File: src/rtl/cache_arbiter_pkg.sv
// cache_arbiter_pkg: shared types and constants for the I/D cache arbiter
package cache_arbiter_pkg;
  localparam int LINE_BITS = 256;
  localparam int OFFSET_BITS = 5;
  typedef enum logic [1:0] {IDLE, SERVE_I, SERVE_D, RELEASE} arb_state_t;
  typedef enum logic {GRANT_I, GRANT_D} grant_t;
  function automatic logic [31:0] line_align(input logic [31:0] a);
    return {a[31:OFFSET_BITS], {OFFSET_BITS{1'b0}}};
  endfunction
endpackage

File: src/rtl/sat_counter32.sv
// sat_counter32: 32-bit event counter that sticks at all-ones
module sat_counter32 #(
  parameter logic [31:0] INIT = '0
) (
  input  logic        clk,
  input  logic        rst,
  input  logic        inc,
  output logic [31:0] count
);
  always_ff @(posedge clk)
    count <= rst ? INIT : (inc && count != '1) ? count + 32'd1 : count;
endmodule

File: src/rtl/cache_arbiter.sv
// cache_arbiter: round-robin arbiter sharing one physical memory port between I- and D-cache
module cache_arbiter
  import cache_arbiter_pkg::*;
#(
  parameter logic [31:0] CNT_INIT = '0
) (
  input  logic                 clk,
  input  logic                 rst,
  input  logic                 i_read,
  input  logic [31:0]          i_addr,
  output logic [LINE_BITS-1:0] i_rdata,
  output logic                 i_resp,
  input  logic                 d_read,
  input  logic                 d_write,
  input  logic [31:0]          d_addr,
  input  logic [LINE_BITS-1:0] d_wdata,
  output logic [LINE_BITS-1:0] d_rdata,
  output logic                 d_resp,
  output logic                 pmem_read,
  output logic                 pmem_write,
  output logic [31:0]          pmem_addr,
  output logic [LINE_BITS-1:0] pmem_wdata,
  input  logic [LINE_BITS-1:0] pmem_rdata,
  input  logic                 pmem_resp,
  output logic [31:0]          i_fill_count,
  output logic [31:0]          d_xfer_count
);
  arb_state_t state, state_n;
  grant_t last_grant, pick;
  logic [31:0] addr_q;
  logic wr_q, d_pend, busy;
  assign d_pend = d_read | d_write;
  assign pick = (i_read && (!d_pend || last_grant == GRANT_D)) ? GRANT_I : GRANT_D;
  // address and op are captured on grant so a client dropping its request cannot disturb the command
  always_ff @(posedge clk)
    if (rst) begin
      state      <= IDLE;
      last_grant <= GRANT_D;
      addr_q     <= '0;
      wr_q       <= 1'b0;
    end else begin
      state <= state_n;
      if (state == IDLE && (i_read || d_pend)) begin
        addr_q <= pick == GRANT_I ? i_addr : d_addr;
        wr_q   <= pick == GRANT_D && d_write;
      end
      if (i_resp) last_grant <= GRANT_I;
      else if (d_resp) last_grant <= GRANT_D;
    end
  always_comb begin
    state_n    = state == IDLE    ? ((i_read || d_pend) ? (pick == GRANT_I ? SERVE_I : SERVE_D) : IDLE) :
                 state == RELEASE ? IDLE :
                 pmem_resp        ? RELEASE : state;
    busy       = state == SERVE_I || state == SERVE_D;
    pmem_read  = state == SERVE_I || (state == SERVE_D && !wr_q);
    pmem_write = state == SERVE_D && wr_q;
    pmem_addr  = busy ? line_align(addr_q) : '0;
    pmem_wdata = state == SERVE_D ? d_wdata : '0;
    i_resp     = state == SERVE_I && pmem_resp;
    d_resp     = state == SERVE_D && pmem_resp;
    i_rdata    = i_resp ? pmem_rdata : '0;
    d_rdata    = d_resp ? pmem_rdata : '0;
  end
  sat_counter32 #(.INIT(CNT_INIT)) u_i_cnt (.clk(clk), .rst(rst), .inc(i_resp), .count(i_fill_count));
  sat_counter32 #(.INIT(CNT_INIT)) u_d_cnt (.clk(clk), .rst(rst), .inc(d_resp), .count(d_xfer_count));
endmodule

File: config.mk
export PLATFORM = asap7
export DESIGN_NAME = cache_arbiter
export DESIGN_NICKNAME = d
export VERILOG_FILES = /design/src/rtl/cache_arbiter_pkg.sv /design/src/rtl/sat_counter32.sv /design/src/rtl/cache_arbiter.sv
export SDC_FILE = /design/constraint.sdc
export NUM_CORES = 1
export LEC_CHECK = 0
export ABC_AREA = 1
export BUFFER_PORTS_ARGS = -buffer_cell BUFx4_ASAP7_75t_R
export CORE_AREA = 2 2 47.9 48.1
export CORNER = TC
export DETAILED_ROUTE_END_ITERATION = 10
export DIE_AREA = 0 0 49.9 50.1
export HOLD_SLACK_MARGIN = 2.0
export SLEW_MARGIN = 20
export SYNTH_ARGS = -nofsm -noshare
export SYNTH_HDL_FRONTEND = slang
export SYNTH_SLANG_ARGS = --single-unit
File: constraint.sdc
# times in ps, capacitances in fF
create_clock -name clk -period 870 [get_ports clk]
set_input_delay 130.5 -clock clk [delete_from_list [all_inputs] [get_ports clk]]
set_output_delay 130.5 -clock clk [all_outputs]
set_load 5 [all_outputs]
# Word level (Yosys, flattened, before mapping)
# Cells that the tools add are included.
totals:
  inputBits: 582
  reg_bits: 100
  out_inout_bits: 868
  wordCells: 45
classes:
  n_addsub: 2
  n_reduce_logical: 18
  bitwise: 1
  mux: 13
  n_eq_ne: 5
ops:
  columns: ["op", "count"]
  rows:
  - ["2-to-1 mux 256 bit", 3]
  - ["adder 32 x 1 -> 32 bit, second input constant", 2]
  - ["2-to-1 mux 32 bit", 2]
  - ["!= test 32 bit, second input constant", 2]
  - ["2-to-1 mux 2 bit", 5]
  - ["logical AND 1 bit", 9]
  - ["equality test 2 bit, second input constant", 2]
  - ["logical OR 1 bit", 4]
  - ["2-to-1 mux 1 bit", 3]
  - ["nonzero test 3 bit", 1]
  - ["equality test 2 x 1 -> 1 bit, second input constant", 1]
  - ["logical NOT 1 bit", 2]
  - ["logical NOT 2 bit", 1]
  - ["nonzero test 2 bit", 1]
  - ["OR 1 bit", 1]

# Depth between registers and ports, before layout
# Gate-level depths: netlist of the first run.
logic_depth:
  word_depth: 7
  mapped_depth: 10

# Modules after synthesis
# A second synthesis of the first run with hierarchy kept.
unflattened:
  hier_cells: 1847
  hier_area_um2: 184.131
modules_own_cells:
  columns: ["module", "cells_per_inst", "n_inst", "area_each_um2", "seq_area_each_um2"]
  rows:
  - ["cache_arbiter", 1215, 1, 113.826, 9.040]
  - ["sat_counter32", 316, 2, 35.152, 9.331]

# Least setup slack after synthesis of the first run
# No wires, ideal clock.
synth_path:
  path_kind: "in2out"
  start: "input pmem_resp"
  end: "output i_rdata[100]"
  stages: 6
  setup_slack_ps: 438.9
  arrival_ps: 300.6
  path_cell_list: "INVx1 -> NOR2x1 -> BUFx2 -> BUFx2 -> BUFx2 -> AND2x2"
synth_via:
  elab_chain_cells: 2
synth_lines:
  columns: ["item", "line_no", "source"]
  rows:
  - ["from (decl)", "cache_arbiter.sv:24", "input logic pmem_resp,"]
  - ["logical AND 1 bit", "cache_arbiter.sv:59", "i_resp = state == SERVE_I && pmem_resp;"]
  - ["2-to-1 mux 256 bit", "cache_arbiter.sv:61", "i_rdata = i_resp ? pmem_rdata : '0;"]
  - ["to (decl)", "cache_arbiter.sv:11", "output logic [LINE_BITS-1:0] i_rdata,"]
# Every way passes these cells.

# Worst setup path after layout of the first run
layout_path:
  start: "register state[0]"
  end: "output d_rdata[244]"
layout_via:
  elab_chain_cells: 3
layout_lines:
  columns: ["item", "line_no", "source"]
  rows:
  - ["from (decl)", "cache_arbiter.sv:28", "arb_state_t state, state_n;"]
  - ["from (signal assigned)", "cache_arbiter.sv:42", "state <= state_n;"]
  - ["equality test 2 bit", "cache_arbiter.sv:60", "d_resp = state == SERVE_D && pmem_resp;"]
  - ["logical AND 1 bit", "cache_arbiter.sv:60", null]
  - ["2-to-1 mux 256 bit", "cache_arbiter.sv:62", "d_rdata = d_resp ? pmem_rdata : '0;"]
  - ["to (decl)", "cache_arbiter.sv:17", "output logic [LINE_BITS-1:0] d_rdata,"]
# Every way passes these cells.

==> results of run 1 <==
==> cell usage after synthesis (8+ instances only) <==
| library cell | instances |
|---|---|
| AND2x2 | 546 |
| AND3x1 | 292 |
| AO21x1 | 32 |
| AOI21x1 | 100 |
| BUFx2 | 156 |
| BUFx3 | 9 |
| DFFHQNx1 | 95 |
| INVx1 | 94 |
| NAND2x1 | 180 |
| NAND2x2 | 8 |
| NOR2x1 | 154 |
| NOR2x2 | 8 |
| NOR3x1 | 27 |
| OAI21x1 | 53 |
| OR2x2 | 28 |
| XOR2x2 | 15 |
==> registers in the layout, indices dropped and copies added (netlist names) <==
name	count
u_d_cnt.count	32
last_grant	1
addr_q	27
state	2
wr_q	1
u_i_cnt.count	32
==> cells by family (layout without fill, tap and decap cells) <==
| logic type | count (synthesis) | in the layout | share of synthesized area [%] |
|---|---|---|---|
| and+or+nand+nor | 1254 | 1254 | 62.3 |
| xor gates and xnor gates | 15 | 15 | 1.33 |
| AOI/OAI and AO/OA | 190 | 190 | 11.7 |
| other | 1 | 5 | 0.0241 |
| buffers and inverters | 264 | 1568 | 9.41 |
| DFF | 95 | 95 | 15.3 |
==> final cells by class <==
| cell class | instances | area, µm² |
|---|---|---|
| Tap cell | 426 | 12.4 |
| Multi-Input combinational cell | 1459 | 137 |
| Inverter | 96 | 4.30 |
| Sequential cell | 95 | 27.7 |
| Tie cell | 5 | 0.219 |
| Fill cell | 8707 | 1770 |
| Timing Repair Buffer | 1457 | 150 |
| Clock buffer | 11 | 3.21 |
| Clock inverter | 4 | 0.846 |
==> how the worst min path moves through the flow <==
stage,startpoint,to,slack [ps],cells after the start
2_1_floorplan,u_i_cnt.count[2]$_SDFFE_PP0P_,u_i_cnt.count[2]$_SDFFE_PP0P_,57,1
3_3_place_gp,u_d_cnt.count[2]$_SDFFE_PP0P_,u_d_cnt.count[2]$_SDFFE_PP0P_,58,1
3_5_place_dp,u_i_cnt.count[2]$_SDFFE_PP0P_,u_i_cnt.count[2]$_SDFFE_PP0P_,59,1
4_1_cts,u_d_cnt.count[2]$_SDFFE_PP0P_,u_d_cnt.count[2]$_SDFFE_PP0P_,59,1
5_1_grt,u_d_cnt.count[2]$_SDFFE_PP0P_,u_d_cnt.count[2]$_SDFFE_PP0P_,61,1
6_report,u_d_cnt.count[2]$_SDFFE_PP0P_,u_d_cnt.count[2]$_SDFFE_PP0P_,60,1
==> metal layers <==
layer	wire [µm]	share of wire, %	global-route usage (%)
M5	2530	11	6.32
M7	0	0	0
M2	6760	29	17.3
M4	5510	24	13.0
M3	8440	36	16.8
M6	187	0.80	0.746
==> metrics by stage <==
stage | utilization [%] | cell area (µm²) | instances
6_report | 15.9 | 335 | 3553
5_1_grt | 15.9 | 335 | 3553
4_1_cts | 15.9 | 334 | 3549
3_5_place_dp | 15.7 | 330 | 3534
3_3_place_gp | 15.7 | 330 | 3534
2_1_floorplan | - | 182 | 1823
==> where the power goes <==
group / internal (W) / leakage (nW) / total [W] / switching, W
Combinational: 0.000224 / 397 / 0.000526 / 0.000301
Sequential: 0.000139 / 21.1 / 0.000146 / 0.00000762
Clock: 0.0000810 / 5.59 / 0.000141 / 0.0000602
==> out/metrics.cfg, run 1 <==
[timing]
report.final.slew_viol_count=0
post-route-min-period_ps=663
layout_worst_path_cycle_share_pct=76.3
fmax_ghz=1.51
fin_ws_ps=207
hold_ws_ps=59.7
grt_setup_unrepaired=no
hold_viol_final=0
setup_violations=0
setup_tns_ps=0
fin_skew_ps=5.28
worst_slew_pin_slew_ps=281
relSlewSlack_pct=12.1

[setup_path]
critPathRequiredTime_ps=740
cpLargestDelayFamily=simple AND/OR/NAND/NOR gates
r2r_cells=9
cp.buffers_inverters=2
worstSetupEndpoint=d_rdata[244]
cp_max_fo=72
worstSetupPathType=reg2out
cp-end-kind=output port
critical_path.startpoint_type=flip-flop
slowest_stage=DFFHQNx3
r2r-start=state[0]$_SDFFE_PP0P_
path_cells=NAND2x1 > NOR2x1 > BUFx6f > AND2x2 > BUFx4
r2r_end=u_i_cnt.count[30]$_SDFFE_PP0P_
r2r_slack_ps=334
worst-path-stages=5
worstSetupStartpoint=state[0]$_SDFFE_PP0P_
critPathMaxStageDelay_ps=121
arrival_ps=533

[placement]
pre_cts_slack_ps=259
place_hpwl_um=21900
port_buffers=1434
gp_congestion=0.735

[finish]
mostFrequentLayoutCell=BUFx4
fin_nets=3705
diodes=0
syn_to_final_growth_pct=84.6
final_cell_mix=BUFx4 (1434), AND2x2 (546), AND3x1 (292)
drive_gt1_share_pct=66.7

[routing]
routedWlPerCell_um=6.59
postRouteWirelength_um=23400
drt_iter0_markers=380
drc_errors=0
vias_per_cell=6.93
dr.pass1.iters=4
ant_nets=0
vias=24630

[synth]
synthArstFlopShare_pct=0
synth_cell_types=25
postSynthAreaPerCell_um2=0.0997
yosysTopAreaCell=AND2x2
ys_top_cells_by_area=AND2x2 (26%), DFFHQNx1 (15%), AND3x1 (14%)
synthCells=1819
synth_ff_type=DFFHQNx1
netlist_area_um2=181
ys_ff_latch=95
synth_top_area_share_pct=26.3
yosysWarnings=1
ys_seq_area_share_pct=15.3

[outcome]
status=complete, no violations

[job]
timing.max_cap.violations=0

[floorplanning]
start_util_pct=8.62
io-pin-count=1450
floorplan.rows=170
die_area_um2=2500
die_height_um=50.1
die_x_um=49.9
core_um2=2100

[power]
power.density_nw_per_um2=2430
total_power_w=0.000813
p_leak_nw=423
vdd_drop_max_mv=1.36

[clocking]
cts_setup_buffers=0
cts-root-buf=BUFx16f
htreeDepth=3
cts_tree=built
clk_latency_ps=53
ctsHoldBuffers=0
numCtsBuffers=9
cts_resized=0
clk_pin_slew_ps=14
cts_buffer_depth=2
cts.sinks=95

[global_routing]
grt_pass1_wl_um=27500
grt.total_usage_pct=10.6
gr-total-overflow=0
grt_max_degree=144
grt_pass1_vias=21818

[worst_hold_path]
min_path_type=reg2reg

No activity file was read; power rests on OpenSTA's default activity.
==> inputs of run 2 (changes only) <==
==> constraint.sdc (replaced) <==
# times in ps, capacitances in fF
create_clock -name clk -period 631 [get_ports clk]
set_input_delay 94.65 -clock clk [delete_from_list [all_inputs] [get_ports clk]]
set_output_delay 94.65 -clock clk [all_outputs]
set_load 5 [all_outputs]
==> out/metrics.cfg, run 2 (synthesis gave the netlist of run 1 again) <==
[setup_path]
r2r_cells=9
critPathRequiredTime_ps=536
cp_max_fo=92
arrival_ps=442
cp-end-kind=output port
r2r_slack_ps=159
worstSetupStartpoint=state[0]$_SDFFE_PP0P_
r2r_end=u_i_cnt.count[29]$_SDFFE_PP0P_
worstSetupPathType=reg2out
r2r-start=state[0]$_SDFFE_PP0P_
critical_path.startpoint_type=flip-flop

[power]
total_power_w=0.00113
power.density_nw_per_um2=3360
vdd_drop_max_mv=1.73
p_leak_nw=425

[floorplanning]
die_height_um=50.1
die_x_um=49.9
core_um2=2100
start_util_pct=8.62
floorplan.rows=170
die_area_um2=2500
io-pin-count=1450

[routing]
dr.pass1.iters=5
wl_m3_um=8460
vias=24836
wl_m2_um=7100
drc_errors=0
drt_iter0_markers=403
route.m4.wl_um=5240
vias_per_cell=6.98
ant_nets=0
postRouteWirelength_um=23400
routedWlPerCell_um=6.58

[worst_hold_path]
min_to=u_d_cnt.count[2]$_SDFFE_PP0P_
hold_path.startpoint=u_d_cnt.count[2]$_SDFFE_PP0P_
min_path_type=reg2reg
whs_path_depth=1

[finish]
syn_to_final_growth_pct=84.9
fin_nets=3710
mostFrequentLayoutCell=BUFx4
final_cell_mix=BUFx4 (1434), AND2x2 (546), AND3x1 (292)
diodes=0
drive_gt1_share_pct=66.8
final_cells=3559
final_util_pct=15.9
top_regs=u_d_cnt.count x32, u_i_cnt.count x32, addr_q x27

[timing]
fin_skew_ps=6.06
hold_viol_final=0
setup_violations=0
layout_worst_path_cycle_share_pct=85.0
relSlewSlack_pct=21.8
grt_setup_unrepaired=no
report.final.slew_viol_count=0
fmax_ghz=1.86
post-route-min-period_ps=537
worst_slew_pin_slew_ps=250
setup_tns_ps=0

[global_routing]
gr-total-overflow=0
grt_max_degree=113
grt_pass1_vias=21731
grt_pass1_wl_um=27500
grt.total_usage_pct=10.6

[clocking]
cts_buffer_depth=2
clk_pin_slew_ps=15
cts_setup_buffers=0
cts-root-buf=BUFx16f
numCtsBuffers=9
htreeDepth=3
cts_resized=0
ctsHoldBuffers=0
cts_tree=built
cts.sinks=95
clk_latency_ps=55

[placement]
port_buffers=1434
place_hpwl_um=22000
placed_cells=3541
gp_congestion=0.702

[job]
timing.max_cap.violations=0

[outcome]
status=complete, no violations

-- run 2: how the worst max path moves through the flow --
stage	to
after CTS	d_rdata[76]
final	pmem_wdata[51]
after detailed placement	u_i_cnt.count[17]$_SDFFE_PP0P_
after global routing	d_rdata[116]
after global placement	u_i_cnt.count[23]$_SDFFE_PP0P_
after floorplan	i_rdata[100]
-- run 2: critical path: stages (launching register included) --
cell and delay (ps):
DFFHQNx3 77, BUFx3 59, BUFx10 51, BUFx24 34
AND3x1 53, BUFx4 35
-- run 2: stage by stage --
| step | area (µm²) | hold WS (ps) | worst slack (ps) |
|---|---|---|---|
| after floorplan | 182 | 56.7 | 272 |
| after global placement | 331 | 59.0 | 165 |
| after detailed placement | 331 | 59.2 | 163 |
| after CTS | 335 | 59.8 | 111 |
| after global routing | 335 | 63.2 | 83.0 |
| final | 335 | 60.0 | 94.4 |
-- run 2: report_power, final --
part           total, W  switching, W  internal (W)
Sequential     0.000197    0.00000644      0.000191
Clock          0.000200     0.0000864      0.000113
Combinational  0.000729      0.000419      0.000310
Total           0.00113      0.000512      0.000613
-- run 2: layout make-up --
type                       instances  area (µm²)
tie                                5       0.219
timing repair buffer            1462         150
clock buffer                      11        3.21
sequential                        95        27.7
clock inverter                     5       0.773
inverter                          96        4.30
tap                              426        12.4
fill                            8659        1770
multi-input combinational       1459         137
-- run 2: routing by layer --
metal  GRT usage (%)  vias up
M1                 -     8331
M2              18.4    12612
M3              16.8     2897
M4              12.1      942
M5              6.19       46
M6             0.445        8
M7                 0        -
==> inputs of run 3 (changes only) <==
--- a/config.mk
+++ b/config.mk
@@ -7,12 +7,14 @@
 export LEC_CHECK = 0
 export ABC_AREA = 1
 export BUFFER_PORTS_ARGS = -buffer_cell BUFx4_ASAP7_75t_R
-export CORE_AREA = 2 2 47.9 48.1
+export CORE_AREA = 2 2 46.9 47.1
 export CORNER = TC
 export DETAILED_ROUTE_END_ITERATION = 10
-export DIE_AREA = 0 0 49.9 50.1
+export DIE_AREA = 0 0 48.9 49.1
 export HOLD_SLACK_MARGIN = 2.0
 export SLEW_MARGIN = 20
 export SYNTH_ARGS = -nofsm -noshare
 export SYNTH_HDL_FRONTEND = slang
+export SYNTH_HIERARCHICAL = 1
+export SYNTH_MINIMUM_KEEP_SIZE = 0
 export SYNTH_SLANG_ARGS = --single-unit
==> out/metrics.cfg, run 3 <==
[outcome]
status=complete, no violations

[setup_path]
r2r_slack_ps=178
critPathRequiredTime_ps=536
worstSetupPathType=reg2out
r2r-start=state[0]$_SDFFE_PP0P_
arrival_ps=457
critical_path.startpoint_type=flip-flop
cp_max_fo=90
cp-end-kind=output port
worstSetupStartpoint=state[0]$_SDFFE_PP0P_

[placement]
pre_cts_slack_ps=159
gp_congestion=0.722
place_hpwl_um=22100
placed_cells=3547
port_buffers=1434

[routing]
routedWlPerCell_um=6.73
drt_iter0_markers=496
postRouteWirelength_um=24000
dr.pass1.iters=4
vias_per_cell=7.10
ant_nets=0
drc_errors=0
vias=25321

[power]
p_leak_nw=409
p_comb_share_pct=64.6
power.density_nw_per_um2=3600
switching_share_pct=46.8
pwr-share-seq_pct=17.5
pwr-share-clk_pct=17.9
vdd_drop_max_mv=2.11
p_sw_w=0.000563
cellInternalPower_w=0.000638

[clocking]
cts-root-buf=BUFx16f
cts_setup_buffers=0
htreeDepth=3
cts_buffer_depth=2
ctsHoldBuffers=0
clk_pin_slew_ps=15
numCtsBuffers=9
cts_tree=built
cts_resized=0
clk_latency_ps=56
cts.sinks=95

[timing]
fin_ws_ps=79.2
fin_skew_ps=8.34
layout_worst_path_cycle_share_pct=87.5
relSlewSlack_pct=24.3
report.final.slew_viol_count=0
setup_violations=0
post-route-min-period_ps=552
grt_setup_unrepaired=no
setup_tns_ps=0
worst_slew_pin_slew_ps=242
fmax_ghz=1.81
hold_viol_final=0

[global_routing]
gr-total-overflow=0
grt.total_usage_pct=11.4
grt_pass1_vias=22639
grt_pass1_wl_um=28400
grt_max_degree=158

[floorplanning]
floorplan.rows=166
die_area_um2=2400
core_um2=2010
die_height_um=49.1
io-pin-count=1450
start_util_pct=9.17
die_x_um=48.9

[finish]
mostFrequentLayoutCell=BUFx4
final_cell_mix=BUFx4 (1433), AND3x1 (530), AND2x2 (271)
nFillCells=8516
drive_gt1_share_pct=58.1
top_regs=u_d_cnt/count x32, u_i_cnt/count x32, addr_q x27
final_cells=3565
syn_to_final_growth_pct=81.5
diodes=0
fin_nets=3726

[worst_hold_path]
hold_path.startpoint=u_i_cnt/count[31]$_SDFFE_PP0P_
min_path_type=reg2reg

[synth]
yosysTopAreaCell=AND3x1
ys_top_cells_by_area=AND3x1 (25%), DFFHQNx1 (15%), AND2x2 (13%)
ys_ff_latch=95
synthCells=1847
yosysWarnings=34
synth_most_common_cell=AND3x1
synth_ff_type=DFFHQNx1
synthArstFlopShare_pct=0
ys_seq_area_share_pct=15.0
synth_cell_types=30
netlist_area_um2=184
synth_top_cells_by_count=AND3x1 (530), AND2x2 (271), NOR2x1 (200)
postSynthAreaPerCell_um2=0.0997
synth_top_area_share_pct=25.2

[job]
timing.max_cap.violations=0

run 3: changes by cell type after synthesis, sizes merged, moves of 33 or more:
| cell | delta |
|---|---|
| AND2 | -265 |
| AND3 | +238 |
| INV | +63 |
| NAND2 | -59 |
| NOR2 | +48 |
| OAI21 | +33 |
run 3: cell type report:
type                       count  area, µm²  area share, %
timing repair buffer        1465        150           45.0
multi-input combinational   1409        132           39.6
sequential                    95       27.7           8.30
tap                          416       12.1           3.63
inverter                     159       7.10           2.12
clock buffer                  11       3.53           1.06
clock inverter                 5      0.758          0.227
tie                            5      0.219         0.0654
run 3: power groups by stage:
stage               sequential, W  clock [W]  combinational (W)
finish                   0.000210   0.000215           0.000776
global route             0.000211   0.000222           0.000814
CTS                      0.000211   0.000217           0.000791
detailed placement       0.000216          0           0.000789
global placement         0.000216          0           0.000788
floorplan                0.000209          0           0.000440
run 3: cells by family (layout without fill, tap and decap cells):
group                  after synthesis  after routing  share of synthesized area [%]
XOR/XNOR                             2              2                          0.174
AND/OR/NAND/NOR                   1184           1184                           58.0
buffers and inverters              342           1640                           13.1
other                                1              5                         0.0238
flip-flops                          95             95                           15.0
AO/OA/AOI/OAI                      223            223                           13.7
run 3: path summary, 6_finish.rpt:
check                                                      end  depth (start not counted)
worst min-delay path            u_i_cnt/count[31]$_SDFFE_PP0P_                          1
worst min register to register  u_i_cnt/count[31]$_SDFFE_PP0P_                          1
worst max register to register  u_i_cnt/count[13]$_SDFFE_PP0P_                         10
worst max-delay path                               i_rdata[72]                          6
run 3: worst max-delay path, cell delays in order (launching register included):
cell      delay [ps]
DFFHQNx3         103
INVx3             26
NAND2x2           25
NOR2x2            41
BUFx10            47
AND2x2            55
BUFx4             32
run 3: metrics by stage:
stage | area, µm² | hold slack [ps] | util [%] | total power, W
2_1_floorplan | 184 | 52.6 | - | 0.000649
3_3_place_gp | 329 | 59.9 | 16.4 | 0.00100
3_5_place_dp | 329 | 59.2 | 16.4 | 0.00100
4_1_cts | 333 | 59.9 | 16.6 | 0.00122
5_1_grt | 334 | 61.9 | 16.6 | 0.00125
6_report | 334 | 60.2 | 16.6 | 0.00120
run 3: per-layer routing:
metal	wire, µm	up-vias	share of wire (%)	global-route usage, %
M1	-	8573	-	-
M2	6640	13148	28	17.5
M3	8980	2565	37	18.4
M4	4420	1011	18	10.7
M5	3910	18	16	10.9
M6	25	6	0.10	0.0923
M7	0	-	0	0
